===== src/rtl/simmem_delay_releaser.sv =====
// Release-enable generator for the simulated-memory response path.
// Each accepted request waits in a delay slot while its counter runs down. When the counter
// expires, the slot turns into a per-ID release credit. release_en_o[id] is high while that
// ID holds at least one credit. Each response the bank reports as released uses up one credit.
module simmem_delay_releaser #(
    parameter int unsigned IDWidth    = 4,
    parameter int unsigned NumSlots   = 16,
    parameter int unsigned DelayWidth = 8
) (
    input  logic                             clk_i,
    input  logic                             rst_i,
    input  logic                             req_valid_i,
    output logic                             req_ready_o,
    input  logic [IDWidth-1:0]               req_id_i,
    input  logic [DelayWidth-1:0]            req_delay_i,
    output logic [2**IDWidth-1:0]            release_en_o,
    input  logic                             rsp_released_i,
    input  logic [IDWidth-1:0]               rsp_released_id_i,
    output logic [$clog2(NumSlots+1)-1:0]    outstanding_o
);

    localparam int unsigned NumIds   = 2 ** IDWidth;
    localparam int unsigned CntWidth = $clog2(NumSlots + 1);
    localparam int unsigned SlotIdxW = (NumSlots > 1) ? $clog2(NumSlots) : 1;

    // Delay slot state
    logic [NumSlots-1:0]   slot_valid_q, slot_valid_d;
    logic [IDWidth-1:0]    slot_id_q    [NumSlots];
    logic [IDWidth-1:0]    slot_id_d    [NumSlots];
    logic [DelayWidth-1:0] slot_cnt_q   [NumSlots];
    logic [DelayWidth-1:0] slot_cnt_d   [NumSlots];

    // Per-ID release credits and the total occupancy (slots in use plus credits)
    logic [CntWidth-1:0]   credit_q     [NumIds];
    logic [CntWidth-1:0]   credit_d     [NumIds];
    logic [CntWidth-1:0]   outstanding_q, outstanding_d;

    logic                  free_found;
    logic [SlotIdxW-1:0]   free_idx;
    logic                  xfer_found;
    logic [SlotIdxW-1:0]   xfer_idx;
    logic [IDWidth-1:0]    xfer_id;
    logic                  accept;
    logic                  rel_ok;

    // Ready is derived from registered occupancy only and is forced low during reset
    assign req_ready_o   = !rst_i && (outstanding_q < CntWidth'(NumSlots));
    assign accept        = req_valid_i && req_ready_o && free_found;
    assign rel_ok        = rsp_released_i && (credit_q[rsp_released_id_i] != '0);
    assign xfer_id       = slot_id_q[xfer_idx];
    assign outstanding_o = outstanding_q;

    // Find the lowest-index free slot, using registered valid bits only
    always_comb begin
        free_found = 1'b0;
        free_idx   = '0;
        for (int i = 0; i < NumSlots; i++) begin
            if (!slot_valid_q[i] && !free_found) begin
                free_found = 1'b1;
                free_idx   = SlotIdxW'(i);
            end
        end
    end

    // Find the lowest-index expired slot; only this slot moves into a credit this cycle
    always_comb begin
        xfer_found = 1'b0;
        xfer_idx   = '0;
        for (int i = 0; i < NumSlots; i++) begin
            if (slot_valid_q[i] && (slot_cnt_q[i] == '0) && !xfer_found) begin
                xfer_found = 1'b1;
                xfer_idx   = SlotIdxW'(i);
            end
        end
    end

    // Slot next state: count down, free the transferred slot, load the accepted request
    always_comb begin
        slot_valid_d = slot_valid_q;
        for (int i = 0; i < NumSlots; i++) begin
            slot_id_d[i]  = slot_id_q[i];
            slot_cnt_d[i] = slot_cnt_q[i];
            if (slot_valid_q[i] && (slot_cnt_q[i] != '0)) begin
                slot_cnt_d[i] = slot_cnt_q[i] - 1'b1;
            end
        end
        if (xfer_found) begin
            slot_valid_d[xfer_idx] = 1'b0;
        end
        // free_idx comes from !slot_valid_q, so it never equals xfer_idx
        if (accept) begin
            slot_valid_d[free_idx] = 1'b1;
            slot_id_d[free_idx]    = req_id_i;
            slot_cnt_d[free_idx]   = req_delay_i;
        end
    end

    // Credit next state: a transfer adds one and a valid release removes one;
    // both on the same ID in the same cycle leave the count unchanged
    always_comb begin
        for (int j = 0; j < NumIds; j++) begin
            credit_d[j] = credit_q[j];
            if (xfer_found && (xfer_id == IDWidth'(j))) begin
                credit_d[j] = credit_d[j] + 1'b1;
            end
            if (rel_ok && (rsp_released_id_i == IDWidth'(j))) begin
                credit_d[j] = credit_d[j] - 1'b1;
            end
        end
    end

    // Occupancy next state: transfers move an entry from slot to credit without changing it
    always_comb begin
        outstanding_d = outstanding_q;
        unique case ({accept, rel_ok})
            2'b10:   outstanding_d = outstanding_q + 1'b1;
            2'b01:   outstanding_d = outstanding_q - 1'b1;
            default: outstanding_d = outstanding_q;
        endcase
    end

    // Release-enable decode from registered credits
    always_comb begin
        release_en_o = '0;
        for (int j = 0; j < NumIds; j++) begin
            release_en_o[j] = (credit_q[j] != '0);
        end
    end

    // State registers; reset drops all pending timings and credits immediately
    always_ff @(posedge clk_i or posedge rst_i) begin
        if (rst_i) begin
            slot_valid_q  <= '0;
            outstanding_q <= '0;
            for (int i = 0; i < NumSlots; i++) begin
                slot_id_q[i]  <= '0;
                slot_cnt_q[i] <= '0;
            end
            for (int j = 0; j < NumIds; j++) begin
                credit_q[j] <= '0;
            end
        end else begin
            slot_valid_q  <= slot_valid_d;
            outstanding_q <= outstanding_d;
            for (int i = 0; i < NumSlots; i++) begin
                slot_id_q[i]  <= slot_id_d[i];
                slot_cnt_q[i] <= slot_cnt_d[i];
            end
            for (int j = 0; j < NumIds; j++) begin
                credit_q[j] <= credit_d[j];
            end
        end
    end

`ifndef SYNTHESIS
    // Flag a release pulse for an ID that holds no credit; the pulse itself is ignored
    always_ff @(posedge clk_i) begin
        if (!rst_i && rsp_released_i && (credit_q[rsp_released_id_i] == '0)) begin
            $warning("simmem_delay_releaser: release for id %0d with no credit ignored",
                     rsp_released_id_i);
        end
    end
`endif

endmodule


===== config.mk =====
export PLATFORM = asap7
export DESIGN_NAME = simmem_delay_releaser
export DESIGN_NICKNAME = d
export VERILOG_FILES = /design/src/rtl/simmem_delay_releaser.sv
export SDC_FILE = /design/constraint.sdc
export NUM_CORES = 1
export LEC_CHECK = 0
export ABC_AREA = 1
export BUFFER_PORTS_ARGS = -buffer_cell BUFx3_ASAP7_75t_R
export CORE_ASPECT_RATIO = 2
export CORE_MARGIN = 1.5
export CORE_UTILIZATION = 50
export CORNER = WC
export CTS_CLUSTER_SIZE = 14
export DETAILED_ROUTE_END_ITERATION = 8
export GPL_TIMING_DRIVEN = 0
export PLACE_DENSITY_LB_ADDON = 0.05
export REMOVE_ABC_BUFFERS = 1
export SLEW_MARGIN = 20
export SYNTH_ARGS = -nofsm -noshare
export SYNTH_HDL_FRONTEND = slang
export SYNTH_SLANG_ARGS = --single-unit

===== constraint.sdc =====
# times in ps, capacitances in fF
create_clock -name clk_i -period 2650 [get_ports clk_i]
set_input_delay 530 -clock clk_i [delete_from_list [all_inputs] [get_ports clk_i]]
set_output_delay 530 -clock clk_i [all_outputs]
set_load 2 [all_outputs]

; ---- Word-level counts from Yosys, hierarchy flattened
; Cells that the tools add are included.
[classes]
order_cmp = 9
n_addsub = 50
n_mux = 130
n_eq_ne = 32
n_reduce_logical = 198
bitwise = 6
[ops]
columns = cell, count
row1 = 5-bit 2-to-1 mux, 34
row2 = 8-bit 2-to-1 mux, 17
row3 = 128-bit bitwise mux, 1
row4 = 8-bit zero test, 16
row5 = 128-bit 2-to-1 mux, 1
row6 = 8-bit nonzero test, 16
row7 = "8-bit by 1-bit subtractor with 8-bit output, second input constant", 16
row8 = 4-bit 2-to-1 mux, 31
row9 = 1-bit logical AND, 101
row10 = "5-bit by 1-bit adder with 5-bit output, second input constant", 17
row11 = 5-bit nonzero test, 17
row12 = "5-bit by 1-bit subtractor with 5-bit output, second input constant", 17
row13 = 64-bit bitwise mux, 1
row14 = "4-bit == test, second input constant", 16
row15 = 1-bit zero test, 45
row16 = 1-bit 2-to-1 mux, 36
row17 = 8-bit demux with 4-bit select, 1
row18 = "4-bit by 3-bit == test with 1-bit output, second input constant", 8
row19 = 16-bit 2-to-1 mux, 2
row20 = 5-bit binary-select mux with 4-bit select, 1
row21 = 16-bit bitwise AND, 1
row22 = 4-bit binary-select mux with 4-bit select, 1
row23 = 4-bit demux with 4-bit select, 1
row24 = "4-bit by 2-bit == test with 1-bit output, second input constant", 4
row25 = 15 further kinds, 24
[totals]
inputBits = 20
reg_bits = 293

; ---- Logic depth before layout (Yosys ltp)
; Gate-level depths: netlist of run 1.
[depth]
depth_word = 57
depth_mapped = 29
mapped_depth_nobuf = 29

; ---- Worst setup path after synthesis of run 1
; Ideal clock, no wire load.
[synth_timing]
path_kind = input to output
start = input rst_i
end = output req_ready_o
path_buffers = 0
slack_ps = 1566.3
arrival_time_ps = 553.7
path_stages = 1
cell_sequence = NOR2x1
[synth_via]
elab_chain_cells = 2
[synth_rtl]
columns = element, line_no
row1 = "start, declared", 11  ; input logic rst_i,
row2 = 1-bit zero test (no line), -
row3 = 1-bit logical AND, 47  ; assign req_ready_o = !rst_i && (outstanding_q < CntWidth'(NumSlots));
row4 = "end, declared", 13  ; output logic req_ready_o,
; No other way between the ends.

==> impl_metrics.env, run 1 <==
export IMPL_tritoncts="done"
export IMPL_detail_route_vias_per_cell=7.09
export IMPL_core_rowCount=126
export IMPL_largest_cells_by_area_after_synthesis="DFFASRHQNx1_ASAP7_75t_R, NOR2x1_ASAP7_75t_R, AO21x1_ASAP7_75t_R, XOR2x2_ASAP7_75t_R, NAND2x1_ASAP7_75t_R"
export IMPL_routedWlPerCell_um=2.32
export IMPL_cts_repair_resizes=0
export IMPL_synth_cells=2155
export IMPL_routed_wl_m4_um=284
export IMPL_ir_drop_v=0.000736
export IMPL_hold_viol_final=0
export IMPL_timing_worst_setup_path_type="reg2reg"
export IMPL_yosysTopAreaCellShare_pct=37.7
export IMPL_clock_skew_final_ps=15.7
export IMPL_postSynth_asyncResetShare_pct=100
export IMPL_clk_insertion_delay_late_ps=136
export IMPL_yosys_most_used_dff="DFFASRHQNx1_ASAP7_75t_R"
export IMPL_fp_dieW_um=20.2
export IMPL_hold_path_class="reg2reg"
export IMPL_post_route_min_period_ps=1372
export IMPL_p_leak_uw=3.48
export IMPL_m3RoutedLength_mm=4.05
export IMPL_tightest_slew_ps=242
export IMPL_detail_route_drc_violations=0
export IMPL_share_comb_of_total_power_pct=49.9
export IMPL_achievable_frequency_mhz=729
export IMPL_timing_max_cap_violations=0
export IMPL_timing_max_transition_violations_final=0
export IMPL_detailroute_via_count=19400
export IMPL_internal_power_uw=287
export IMPL_drtIter0Drc=396
export IMPL_netSwitchingPower_uw=199
export IMPL_die_height_um=37.3
export IMPL_drtPass1Iterations=4
export IMPL_clock_share_of_power_pct=17.5
export IMPL_place_port_buffers=41
export IMPL_finalSetupTns_ps=0
export IMPL_synth_warning_count=1
export IMPL_total_power_uw=490
export IMPL_nNetsFinal=2508
export IMPL_cts_post_setup_buffers_inserted=0
export IMPL_layoutNonFillerInstCount=2738
export IMPL_cellPowerDensity_nw_per_um2=1500
export IMPL_grt_pass1_vias=18800
export IMPL_synth_area_leader_cell="DFFASRHQNx1_ASAP7_75t_R"
export IMPL_synthesis_area_um2=295
export IMPL_run_status="finished, final reports clean"
export IMPL_core_area_um2=582
export IMPL_globalRoute_totalOverflow=0
export IMPL_final_antenna_violating_net_count=0
export IMPL_hold_buffers=0
export IMPL_finalCritPeriodShare_pct=51.8
export IMPL_routed_wirelength_mm=6.37
export IMPL_netlist_cell_type_count=44
export IMPL_cts_htree_levels=1
export IMPL_cp_data_required_time_ps=2745
export IMPL_drive_gt1_share_pct=20.2
export IMPL_proportion_of_power_drawn_by_flip_flops_and_latches_pct=32.7
export IMPL_floorplan_initialDensity_pct=50.6
export IMPL_synth_sequential_area_ratio_pct=37.7
export IMPL_post_place_cells=2708
export IMPL_setup_worst_path_start_class="flip-flop"
export IMPL_grt_pass1_wl_mm=9.84
export IMPL_post_synth_cell_area_avg_um2=0.137
export IMPL_clkTransAtPathRegs_ps=19
export IMPL_slew_headroom_pct=24.4
export IMPL_gr_usage_all_layers_pct=10.1
export IMPL_finalCoreUtilization_pct=56.2
export IMPL_grt_max_degree=31
export IMPL_cts_root_buf="BUFx8_ASAP7_75t_R"
export IMPL_layout_common_cells="DFFASRHQNx1_ASAP7_75t_R, TIEHIx1_ASAP7_75t_R, INVx1_ASAP7_75t_R"
export IMPL_clock_path_buffers=3
export IMPL_reg2reg_setup_slack_ps=1278
export IMPL_die_area_um2=753
export IMPL_final_hold_worst_slack_ps=86.2
export IMPL_antenna_cells=0
export IMPL_area_delta_synth_final_pct=11.1
export IMPL_m2Wirelength_mm=1.90
export IMPL_rsz0062_at_grt="false"
export IMPL_flop_and_latch_count_out_of_synthesis=293
export IMPL_critical_path_peak_fanout=11
export IMPL_sink_count_of_the_clock_tree=293
export IMPL_weighted_congestion_reported_at_the_end_of_routability_driven_placement=0.568
export IMPL_worst_r2r_cell_count=25
export IMPL_detailed_place_hpwl_mm=4.91
export IMPL_cts_buffers=24
export IMPL_netSwitchingFraction_pct=40.6
export IMPL_cp_arrival_ps=1467
export IMPL_hold_path_cells=1
export IMPL_cp_capture_type="flip-flop"
export IMPL_design_portCount=42
export IMPL_setup_viol=0
==> power by group through the flow <==
| stage | combinational [uW] | sequential, uW | clock, uW |
|---|---|---|---|
| final | 244 | 160 | 85.5 |
| after global routing | 256 | 162 | 89.6 |
| after CTS | 245 | 160 | 86.4 |
| after detailed placement | 244 | 162 | 0 |
| after global placement | 238 | 164 | 0 |
| after floorplan | 210 | 160 | 0 |
==> area by class of cell <==
| type | count | area (um2) |
|---|---|---|
| clock buffer | 26 | 7.65 |
| fill | 3135 | 255 |
| inverter | 283 | 12.5 |
| multi-input combinational | 1506 | 165 |
| sequential | 293 | 111 |
| tap | 252 | 7.35 |
| tie | 293 | 12.8 |
| timing repair buffer | 85 | 11.1 |
==> synth_stat cells, drive strengths merged, types with 64 or more instances <==
| library cell | count |
|---|---|
| AND3 | 140 |
| DFFASRHQN | 293 |
| XOR2 | 101 |
| NOR2 | 229 |
| OA21 | 64 |
| NAND2 | 196 |
| BUF | 72 |
| AND2 | 113 |
| AO21 | 190 |
| AOI21 | 81 |
| OAI21 | 96 |
| INV | 283 |
==> critical path, stage by stage (launching register included) <==
cell and delay, ps:
DFFASRHQNx1_ASAP7_75t_R 111, AND3x1_ASAP7_75t_R 70, AND3x2_ASAP7_75t_R 66, AND3x1_ASAP7_75t_R 66
NOR3x2_ASAP7_75t_R 44, NAND3x2_ASAP7_75t_R 39, NOR3x2_ASAP7_75t_R 33, NAND3x1_ASAP7_75t_R 53
NOR2x1_ASAP7_75t_R 41, AOI21x1_ASAP7_75t_R 63, BUFx4f_ASAP7_75t_R 57, BUFx3_ASAP7_75t_R 41
BUFx4f_ASAP7_75t_R 41, AND2x2_ASAP7_75t_R 35, OAI21x1_ASAP7_75t_R 16, NAND2x1_ASAP7_75t_R 39
NAND2x1_ASAP7_75t_R 27, NAND2x2_ASAP7_75t_R 46, INVx2_ASAP7_75t_R 31, NAND2x1_ASAP7_75t_R 107
NOR2x1_ASAP7_75t_R 93, NOR2x1_ASAP7_75t_R 39, OAI21x1_ASAP7_75t_R 32, NOR2x1_ASAP7_75t_R 46
NAND2x1_ASAP7_75t_R 24, XOR2x2_ASAP7_75t_R 51
==> logic make-up after synthesis <==
family | after synthesis | synth area share, %
and+or+nand+nor | 852 | 29.1
xor gates and xnor gates | 156 | 8.49
other | 1 | 0.0148
buffers and inverters | 355 | 6.33
DFF | 293 | 37.7
adders and majority gates | 2 | 0.139
AOI/OAI and AO/OA | 496 | 18.2
==> worst paths after layout <==
path | end | from
max in group asynchronous | slot_cnt_q[72] | rst_i
max reg2reg | credit_q[33] | slot_cnt_q[72]
min | slot_cnt_q[33] | slot_cnt_q[33]
max | credit_q[33] | slot_cnt_q[72]
min reg2reg | slot_cnt_q[33] | slot_cnt_q[33]
min in group asynchronous | outstanding_o[4] | rst_i
==> stage by stage <==
step	area [um2]	setup WS (ps)
2_1_floorplan	301	692
3_3_place_gp	312	188
3_5_place_dp	319	1286
4_1_cts	327	1275
5_1_grt	327	1222
6_report	327	1278
==> routing by layer <==
| layer | global-route usage (%) | vias up | share of wire [%] |
|---|---|---|---|
| M4 | 0.966 | 83 | 4.5 |
| M3 | 27.5 | 677 | 64 |
| M2 | 17.4 | 11200 | 30 |
| M6 | 0 | 0 | 0 |
| M5 | 1.74 | 0 | 2.0 |
| M1 | - | 7399 | - |
| M7 | 0 | - | 0 |
==> state kept, by name, indices dropped and copies added, names as in the netlist <==
name           count
slot_id_q         64
slot_cnt_q       128
credit_q          80
outstanding_o      5
slot_valid_q      16
Power figures use the tool's default switching activity.
==> inputs of run 2 (changes only) <==
- clock period: 2650 -> 1320 ps (I/O delays scaled with it)
==> run 2 against run 1 <==
Worst setup slack worse by 1200 ps. Combinational power is 110% higher. Maximum frequency is 7.4% higher. Via count is 1.0% higher. Design area is 1.1% higher. Non-clock buffer count is 37 higher. Clock power is 100% higher. Sequential power is 100% higher. Count of clock-buffer cells in the layout stayed put. Flip-flop and latch count stayed put. Critical endpoint is now credit_q[58].
==> impl_metrics.env, run 2 (synthesized netlist as in run 1, its figures left out) <==
export IMPL_routedWlPerCell_um=2.32
export IMPL_place_port_buffers=41
export IMPL_drtIter0Drc=412
export IMPL_tightest_slew_ps=235
export IMPL_globalRoute_totalOverflow=0
export IMPL_detailroute_via_count=19600
export IMPL_cts_htree_levels=1
export IMPL_detail_route_vias_per_cell=7.06
export IMPL_timing_max_transition_violations_final=0
export IMPL_top_regs="slot_cnt_q: 128 flops, credit_q: 80 flops, slot_id_q: 64 flops"
export IMPL_clock_share_of_power_pct=17.1
export IMPL_multi_input_comb_area_um2=165
export IMPL_sink_count_of_the_clock_tree=293
export IMPL_finalSetupTns_ps=0
export IMPL_core_area_um2=582
export IMPL_die_height_um=37.3
export IMPL_post_place_cells=2708
export IMPL_cp_data_required_time_ps=1417
export IMPL_cp_capture_type="flip-flop"
export IMPL_cp_arrival_ps=1374
export IMPL_share_comb_of_total_power_pct=50.9
export IMPL_top_layer="M5"
export IMPL_rsz0062_at_grt="false"
export IMPL_m2Wirelength_mm=1.91
export IMPL_drive_gt1_share_pct=21.6
export IMPL_grt_pass1_vias=18900
export IMPL_fillCellCount=3135
export IMPL_run_status="finished, final reports clean"
export IMPL_routed_wl_m4_um=287
export IMPL_clock_skew_final_ps=15.4
export IMPL_setup_viol=0
export IMPL_worst_r2r_cell_count=30
export IMPL_setup_worst_path_start_class="flip-flop"
export IMPL_cts_buffers=24
export IMPL_cellPowerDensity_nw_per_um2=3020
export IMPL_grt_pass1_wl_mm=9.93
export IMPL_layoutNonFillerInstCount=2776
export IMPL_flip_flop_count_of_the_largest_register_after_layout=128
export IMPL_core_rowCount=126
export IMPL_proportion_of_power_drawn_by_flip_flops_and_latches_pct=32.0
export IMPL_clkTransAtPathRegs_ps=20
export IMPL_cts_root_buf="BUFx8_ASAP7_75t_R"
export IMPL_detail_route_drc_violations=0
export IMPL_die_area_um2=753
export IMPL_critPathMostFrequentCell="NAND2x1_ASAP7_75t_R"
export IMPL_clk_insertion_delay_late_ps=137
export IMPL_area_delta_synth_final_pct=12.3
export IMPL_routed_wirelength_mm=6.45
export IMPL_source_of_the_critical_timing_path="slot_cnt_q[120]"
export IMPL_design_portCount=42
export IMPL_timing_max_cap_violations=0
export IMPL_final_seq_area_um2=111
export IMPL_final_hold_worst_slack_ps=86.2
export IMPL_hold_path_class="reg2reg"
export IMPL_hold_viol_final=0
export IMPL_critical_path_peak_fanout=12
export IMPL_critical_path_max_stage_delay_ps=113
export IMPL_m3RoutedLength_mm=4.10
export IMPL_achievable_frequency_mhz=783
export IMPL_detailed_place_hpwl_mm=4.91
export IMPL_drtPass1Iterations=4
export IMPL_worstReg2RegStart="slot_cnt_q[120]"
export IMPL_grt_max_degree=31
export IMPL_netSwitchingFraction_pct=40.7
export IMPL_antenna_cells=0
export IMPL_p_leak_uw=3.56
export IMPL_netSwitchingPower_uw=407
export IMPL_ir_drop_v=0.00148
export IMPL_timing_worst_setup_path_type="reg2reg"
export IMPL_fp_dieW_um=20.2
export IMPL_reg2reg_setup_slack_ps=43
export IMPL_weighted_congestion_reported_at_the_end_of_routability_driven_placement=0.568
export IMPL_floorplan_initialDensity_pct=50.6
export IMPL_gr_usage_all_layers_pct=10.2
export IMPL_final_antenna_violating_net_count=0
export IMPL_regToRegEndpoint="credit_q[58]"
export IMPL_tritoncts="done"
export IMPL_layout_common_cells="DFFASRHQNx1_ASAP7_75t_R, TIEHIx1_ASAP7_75t_R, INVx1_ASAP7_75t_R"
export IMPL_largest_register="slot_cnt_q"
export IMPL_slew_headroom_pct=26.6
export IMPL_finalCritPeriodShare_pct=96.8
export IMPL_post_route_min_period_ps=1277
export IMPL_setup_worst_path_end="credit_q[58]"
export IMPL_clock_path_buffers=3
export IMPL_internal_power_uw=590
export IMPL_nNetsFinal=2546
export IMPL_crit_slowest_cell="DFFASRHQNx1_ASAP7_75t_R"
## run 2: changes by cell type in the layout (fill, tap and decap cells not counted), moves of 2 or more
cell,change
BUFx5_ASAP7_75t_R,+2
NOR2x1_ASAP7_75t_R,-3
BUFx2_ASAP7_75t_R,+23
BUFx6f_ASAP7_75t_R,+6
INVx2_ASAP7_75t_R,-2
BUFx3_ASAP7_75t_R,+7
BUFx10_ASAP7_75t_R,-2
NOR2x2_ASAP7_75t_R,+3
## run 2: how the worst min path moves through the flow
stage | start | to | slack (ps) | cells past startpoint
after floorplan | slot_cnt_q[33] | slot_cnt_q[33] | 83 | 1
after global placement | slot_cnt_q[33] | slot_cnt_q[33] | 86 | 1
after detailed placement | slot_cnt_q[33] | slot_cnt_q[33] | 87 | 1
after CTS | slot_cnt_q[33] | slot_cnt_q[33] | 87 | 1
after global routing | slot_cnt_q[33] | slot_cnt_q[33] | 91 | 1
final | slot_cnt_q[33] | slot_cnt_q[33] | 86 | 1
## run 2: critical path, delay by kind of cell (launching register included)
family	cells	cell delay (ps)
AND/OR/NAND/NOR	18	702
buffers and inverters	6	198
AO/OA/AOI/OAI	5	155
flip-flops	1	113
XOR/XNOR	1	50
## run 2: cell type report
| cell class | instances | area share [%] |
|---|---|---|
| clock buffers | 26 | 2.31 |
| inverters | 283 | 3.80 |
| multi-input cells | 1507 | 50.0 |
| flip-flops and latches | 293 | 33.6 |
| well taps | 252 | 2.22 |
| tie cells | 293 | 3.87 |
| repair buffers | 122 | 4.28 |
## run 2: layer usage
layer / vias to the layer above / track usage, %
M2: 11400 / 17.5
M6: 0 / 0
M7: - / 0
M5: 0 / 1.94
M3: 679 / 27.8
M1: 7477 / -
M4: 94 / 0.976
## run 2: stage by stage
step	worst slack (ps)	cell area [um2]	util, %	total power (uW)
2_1_floorplan	-372	301	-	741
3_3_place_gp	-876	312	53.6	803
3_5_place_dp	-43.8	319	54.8	810
4_1_cts	12.1	328	56.4	995
5_1_grt	2.15	331	56.8	1040
6_report	42.6	331	56.8	1000
## run 2: power groups by stage
stage                     Clock, uW  Combinational, uW  Sequential [uW]
after global placement            0                475              328
after floorplan                   0                420              321
after detailed placement          0                487              324
after global routing            180                533              324
after CTS                       173                501              320
final                           171                509              320
## run 2: timing repair
action / CTS / global route
setup buffers: 11 / 26
cloned: 1 / 0
endpoints found under the hold margin: 0 / 0
hold buffers: 0 / 0
resized for setup: 7 / 0
pin swaps: 3 / 5
setup endpoints to repair: 21 / 32
==> inputs of run 3 (changes only) <==
- ABC_AREA: 1 -> unset
- CTS_BUF_LIST: unset -> BUFx16f_ASAP7_75t_R
==> run 3 against run 2 <==
Worst hold slack improved by 2.1 ps. Cell count decreased by 15%. Total power decreased by 6.8%. Worst setup slack improved by 51 ps. Flip-flop and latch count unchanged. Non-clock buffer count decreased by 57. Area after synthesis decreased by 9.2%. Sequential share of layout area increased by 3.9 points. Routed wire length decreased by 8.2%. Global-route usage decreased by 0.10 points. Critical path type unchanged. Largest cell class unchanged.
==> impl_metrics.env, run 3 <==
export IMPL_synth_area_leader_cell="DFFASRHQNx1_ASAP7_75t_R"
export IMPL_multi_input_comb_area_um2=144
export IMPL_regToRegEndpoint="credit_q[74]"
export IMPL_final_antenna_violating_net_count=0
export IMPL_routed_wl_m4_um=290
export IMPL_detailroute_via_count=17900
export IMPL_timing_max_transition_violations_final=0
export IMPL_cp_data_required_time_ps=1390
export IMPL_clk_insertion_delay_late_ps=106
export IMPL_post_route_min_period_ps=1226
export IMPL_critical_path_max_stage_delay_ps=136
export IMPL_routedWlPerCell_um=2.50
export IMPL_design_portCount=42
export IMPL_cellPowerDensity_nw_per_um2=3140
export IMPL_die_height_um=35.7
export IMPL_grt_pass1_wl_mm=9.02
export IMPL_hold_buffers=0
export IMPL_antenna_cells=0
export IMPL_tightest_slew_ps=238
export IMPL_ir_drop_v=0.00205
export IMPL_cts_post_setup_buffers_inserted=0
export IMPL_synth_fa_ha_area_share_pct=0.153
export IMPL_synth_compound_area_share_pct=18.0
export IMPL_synth_sequential_area_ratio_pct=41.5
export IMPL_slew_headroom_pct=25.6
export IMPL_final_seq_area_um2=111
export IMPL_cts_repair_resizes=0
export IMPL_cts_root_buf="BUFx16f_ASAP7_75t_R"
export IMPL_achievable_frequency_mhz=815
export IMPL_drtPass1Iterations=4
export IMPL_netlist_cell_type_count=48
export IMPL_synth_xor_area_share_pct=12.0
export IMPL_grt_pass1_vias=16800
export IMPL_detail_route_vias_per_cell=7.55
export IMPL_crit_slowest_cell="DFFASRHQNx1_ASAP7_75t_R"
export IMPL_die_area_um2=691
export IMPL_drtIter0Drc=324
export IMPL_fillCellCount=2839
export IMPL_core_area_um2=528
export IMPL_weighted_congestion_reported_at_the_end_of_routability_driven_placement=0.581
export IMPL_finalSetupTns_ps=0
export IMPL_gr_usage_all_layers_pct=10.1
export IMPL_synth_common_cells="DFFASRHQNx1_ASAP7_75t_R, NAND2x1_ASAP7_75t_R, AO21x1_ASAP7_75t_R"
export IMPL_area_delta_synth_final_pct=10.8
export IMPL_synth_cells=1831
export IMPL_synth_warning_count=1
export IMPL_synthesis_area_um2=268
export IMPL_clock_skew_final_ps=13.4
export IMPL_post_dp_cell_area_um2=288
export IMPL_yosysTopAreaCellShare_pct=41.5
export IMPL_cp_arrival_ps=1297
export IMPL_dominant_combinational_cell_family_by_area_after_synthesis="simple AND/OR/NAND/NOR gates"
export IMPL_setup_worst_path_end="credit_q[74]"
export IMPL_final_cell_area_um2=297
export IMPL_yosys_most_used_dff="DFFASRHQNx1_ASAP7_75t_R"
export IMPL_nNetsFinal=2147
export IMPL_critical_path_peak_fanout=11
export IMPL_grt_max_degree=34
export IMPL_drive_gt1_share_pct=28.0
export IMPL_total_power_uw=932
export IMPL_clkTransAtPathRegs_ps=19
export IMPL_timing_max_cap_violations=0
export IMPL_worstReg2RegStart="slot_valid_q[2]"
export IMPL_reg2reg_setup_slack_ps=94
export IMPL_floorplan_initialDensity_pct=50.6
export IMPL_area_share_of_and_or_nand_nor_cells_after_synthesis_pct=23.7
export IMPL_p_leak_uw=3.19
export IMPL_hold_viol_final=0
export IMPL_finalCritPeriodShare_pct=92.9
export IMPL_synth_most_common_cell="DFFASRHQNx1_ASAP7_75t_R"
export IMPL_setup_viol=0
export IMPL_clock_path_buffers=3
export IMPL_cts_htree_levels=1
export IMPL_globalRoute_totalOverflow=0
export IMPL_setup_worst_path_start_class="flip-flop"
export IMPL_m3RoutedLength_mm=3.73
export IMPL_source_of_the_critical_timing_path="slot_valid_q[2]"
export IMPL_sink_count_of_the_clock_tree=293
export IMPL_place_port_buffers=41
export IMPL_hold_path_class="reg2reg"
export IMPL_tritoncts="done"
export IMPL_postSynth_asyncResetShare_pct=100
export IMPL_worst_r2r_cell_count=18
export IMPL_run_status="finished, final reports clean"
export IMPL_flop_and_latch_count_out_of_synthesis=293
export IMPL_routed_wirelength_mm=5.91
export IMPL_fp_dieW_um=19.4
export IMPL_cp_capture_type="flip-flop"
export IMPL_largest_register="slot_cnt_q"
export IMPL_flip_flop_count_of_the_largest_register_after_layout=128
export IMPL_cts_buffers=24
export IMPL_timing_worst_setup_path_type="reg2reg"
export IMPL_critical_path_cell_chain="INVx1 > AO33x2 > OR3x2 > OR3x1 > OR3x1 > BUFx3 > BUFx3 > BUFx4f > NAND2x1 > BUFx4f > BUFx6f > AOI211x1 > AOI21x1 > AO221x1 > AND4x1 > NAND2x1 > OA33x2 > XOR2x2"
export IMPL_post_synth_cell_area_avg_um2=0.146
export IMPL_detailed_place_hpwl_mm=4.38
export IMPL_detail_route_drc_violations=0
export IMPL_layout_common_cells="DFFASRHQNx1_ASAP7_75t_R, TIEHIx1_ASAP7_75t_R, NAND2x1_ASAP7_75t_R"
export IMPL_top_regs="slot_cnt_q: 128 flops, credit_q: 80 flops, slot_id_q: 64 flops"
export IMPL_largest_cells_by_area_after_synthesis="DFFASRHQNx1_ASAP7_75t_R, XNOR2x2_ASAP7_75t_R, NAND2x1_ASAP7_75t_R, AO21x1_ASAP7_75t_R, OA21x2_ASAP7_75t_R"
export IMPL_rsz0062_at_grt="false"
export IMPL_core_rowCount=120
export IMPL_m2Wirelength_mm=1.81
run 3: cell types whose count changed in the layout (fill, tap and decap cells not counted), sizes merged, moves of 61 or more:
cell and change:
AOI21 -61, INV -164, NOR2 -190, OAI21 -80, XNOR2 +121, XOR2 -81
run 3: worst max-delay path: cells and delay by family, from the launching register on:
| kind | cells | cell delay, ps |
|---|---|---|
| buffers and inverters | 6 | 258 |
| DFF | 1 | 136 |
| and+or+nand+nor | 6 | 441 |
| AOI/OAI and AO/OA | 5 | 289 |
| xor gates and xnor gates | 1 | 52 |
run 3: area by class of cell:
| cell class | instances | share of cell area, % |
|---|---|---|
| Multi-Input combinational cell | 1330 | 48.6 |
| Sequential cell | 293 | 37.4 |
| Tie cell | 293 | 4.32 |
| Timing Repair Buffer | 65 | 2.81 |
| Clock buffer | 25 | 2.70 |
| Tap cell | 240 | 2.36 |
| Inverter | 118 | 1.75 |
| Clock inverter | 1 | 0.0147 |
run 3: kinds of logic (layout without fill, tap and decap cells):
| logic type | Yosys count | in the layout |
|---|---|---|
| DFF | 293 | 293 |
| AOI/OAI and AO/OA | 444 | 444 |
| and+or+nand+nor | 688 | 688 |
| other | 1 | 293 |
| buffers and inverters | 207 | 209 |
| adders and majority gates | 2 | 2 |
| xor gates and xnor gates | 196 | 196 |
run 3: layer usage:
| layer | share of wire [%] | global-route usage [%] | vias to the layer above |
|---|---|---|---|
| M7 | 0 | 0 | - |
| M6 | 0 | 0 | 0 |
| M5 | 1.4 | 1.33 | 0 |
| M4 | 4.9 | 0.990 | 68 |
| M3 | 63 | 26.7 | 686 |
| M2 | 31 | 18.7 | 10600 |
| M1 | - | - | 6546 |
run 3: worst min path at each step:
| stage | cells after the start | slack [ps] | end | start |
|---|---|---|---|---|
| 3_5_place_dp | 1 | 89 | credit_q[49] | credit_q[49] |
| 6_report | 1 | 88 | credit_q[49] | credit_q[49] |
| 4_1_cts | 1 | 89 | credit_q[49] | credit_q[49] |
| 3_3_place_gp | 1 | 88 | credit_q[44] | credit_q[44] |
| 5_1_grt | 1 | 91 | credit_q[49] | credit_q[49] |
| 2_1_floorplan | 1 | 86 | credit_q[24] | credit_q[24] |
run 3: power by group:
part	internal [uW]	leakage, uW	switching (uW)
sequential	299	0.765	81.8
clock	101	0.177	75.8
combinational	215	2.25	156
total	615	3.19	314
run 3: stage by stage:
step	worst slack, ps	utilization [%]	hold slack (ps)	instances
CTS	104	56.1	88.9	2363
global route	62.4	56.1	91.4	2365
finish	93.7	56.1	88.3	2365
detailed placement	111	54.6	88.7	2337
global placement	-1730	53.7	88.4	2315
floorplan	-1059	-	85.9	2034
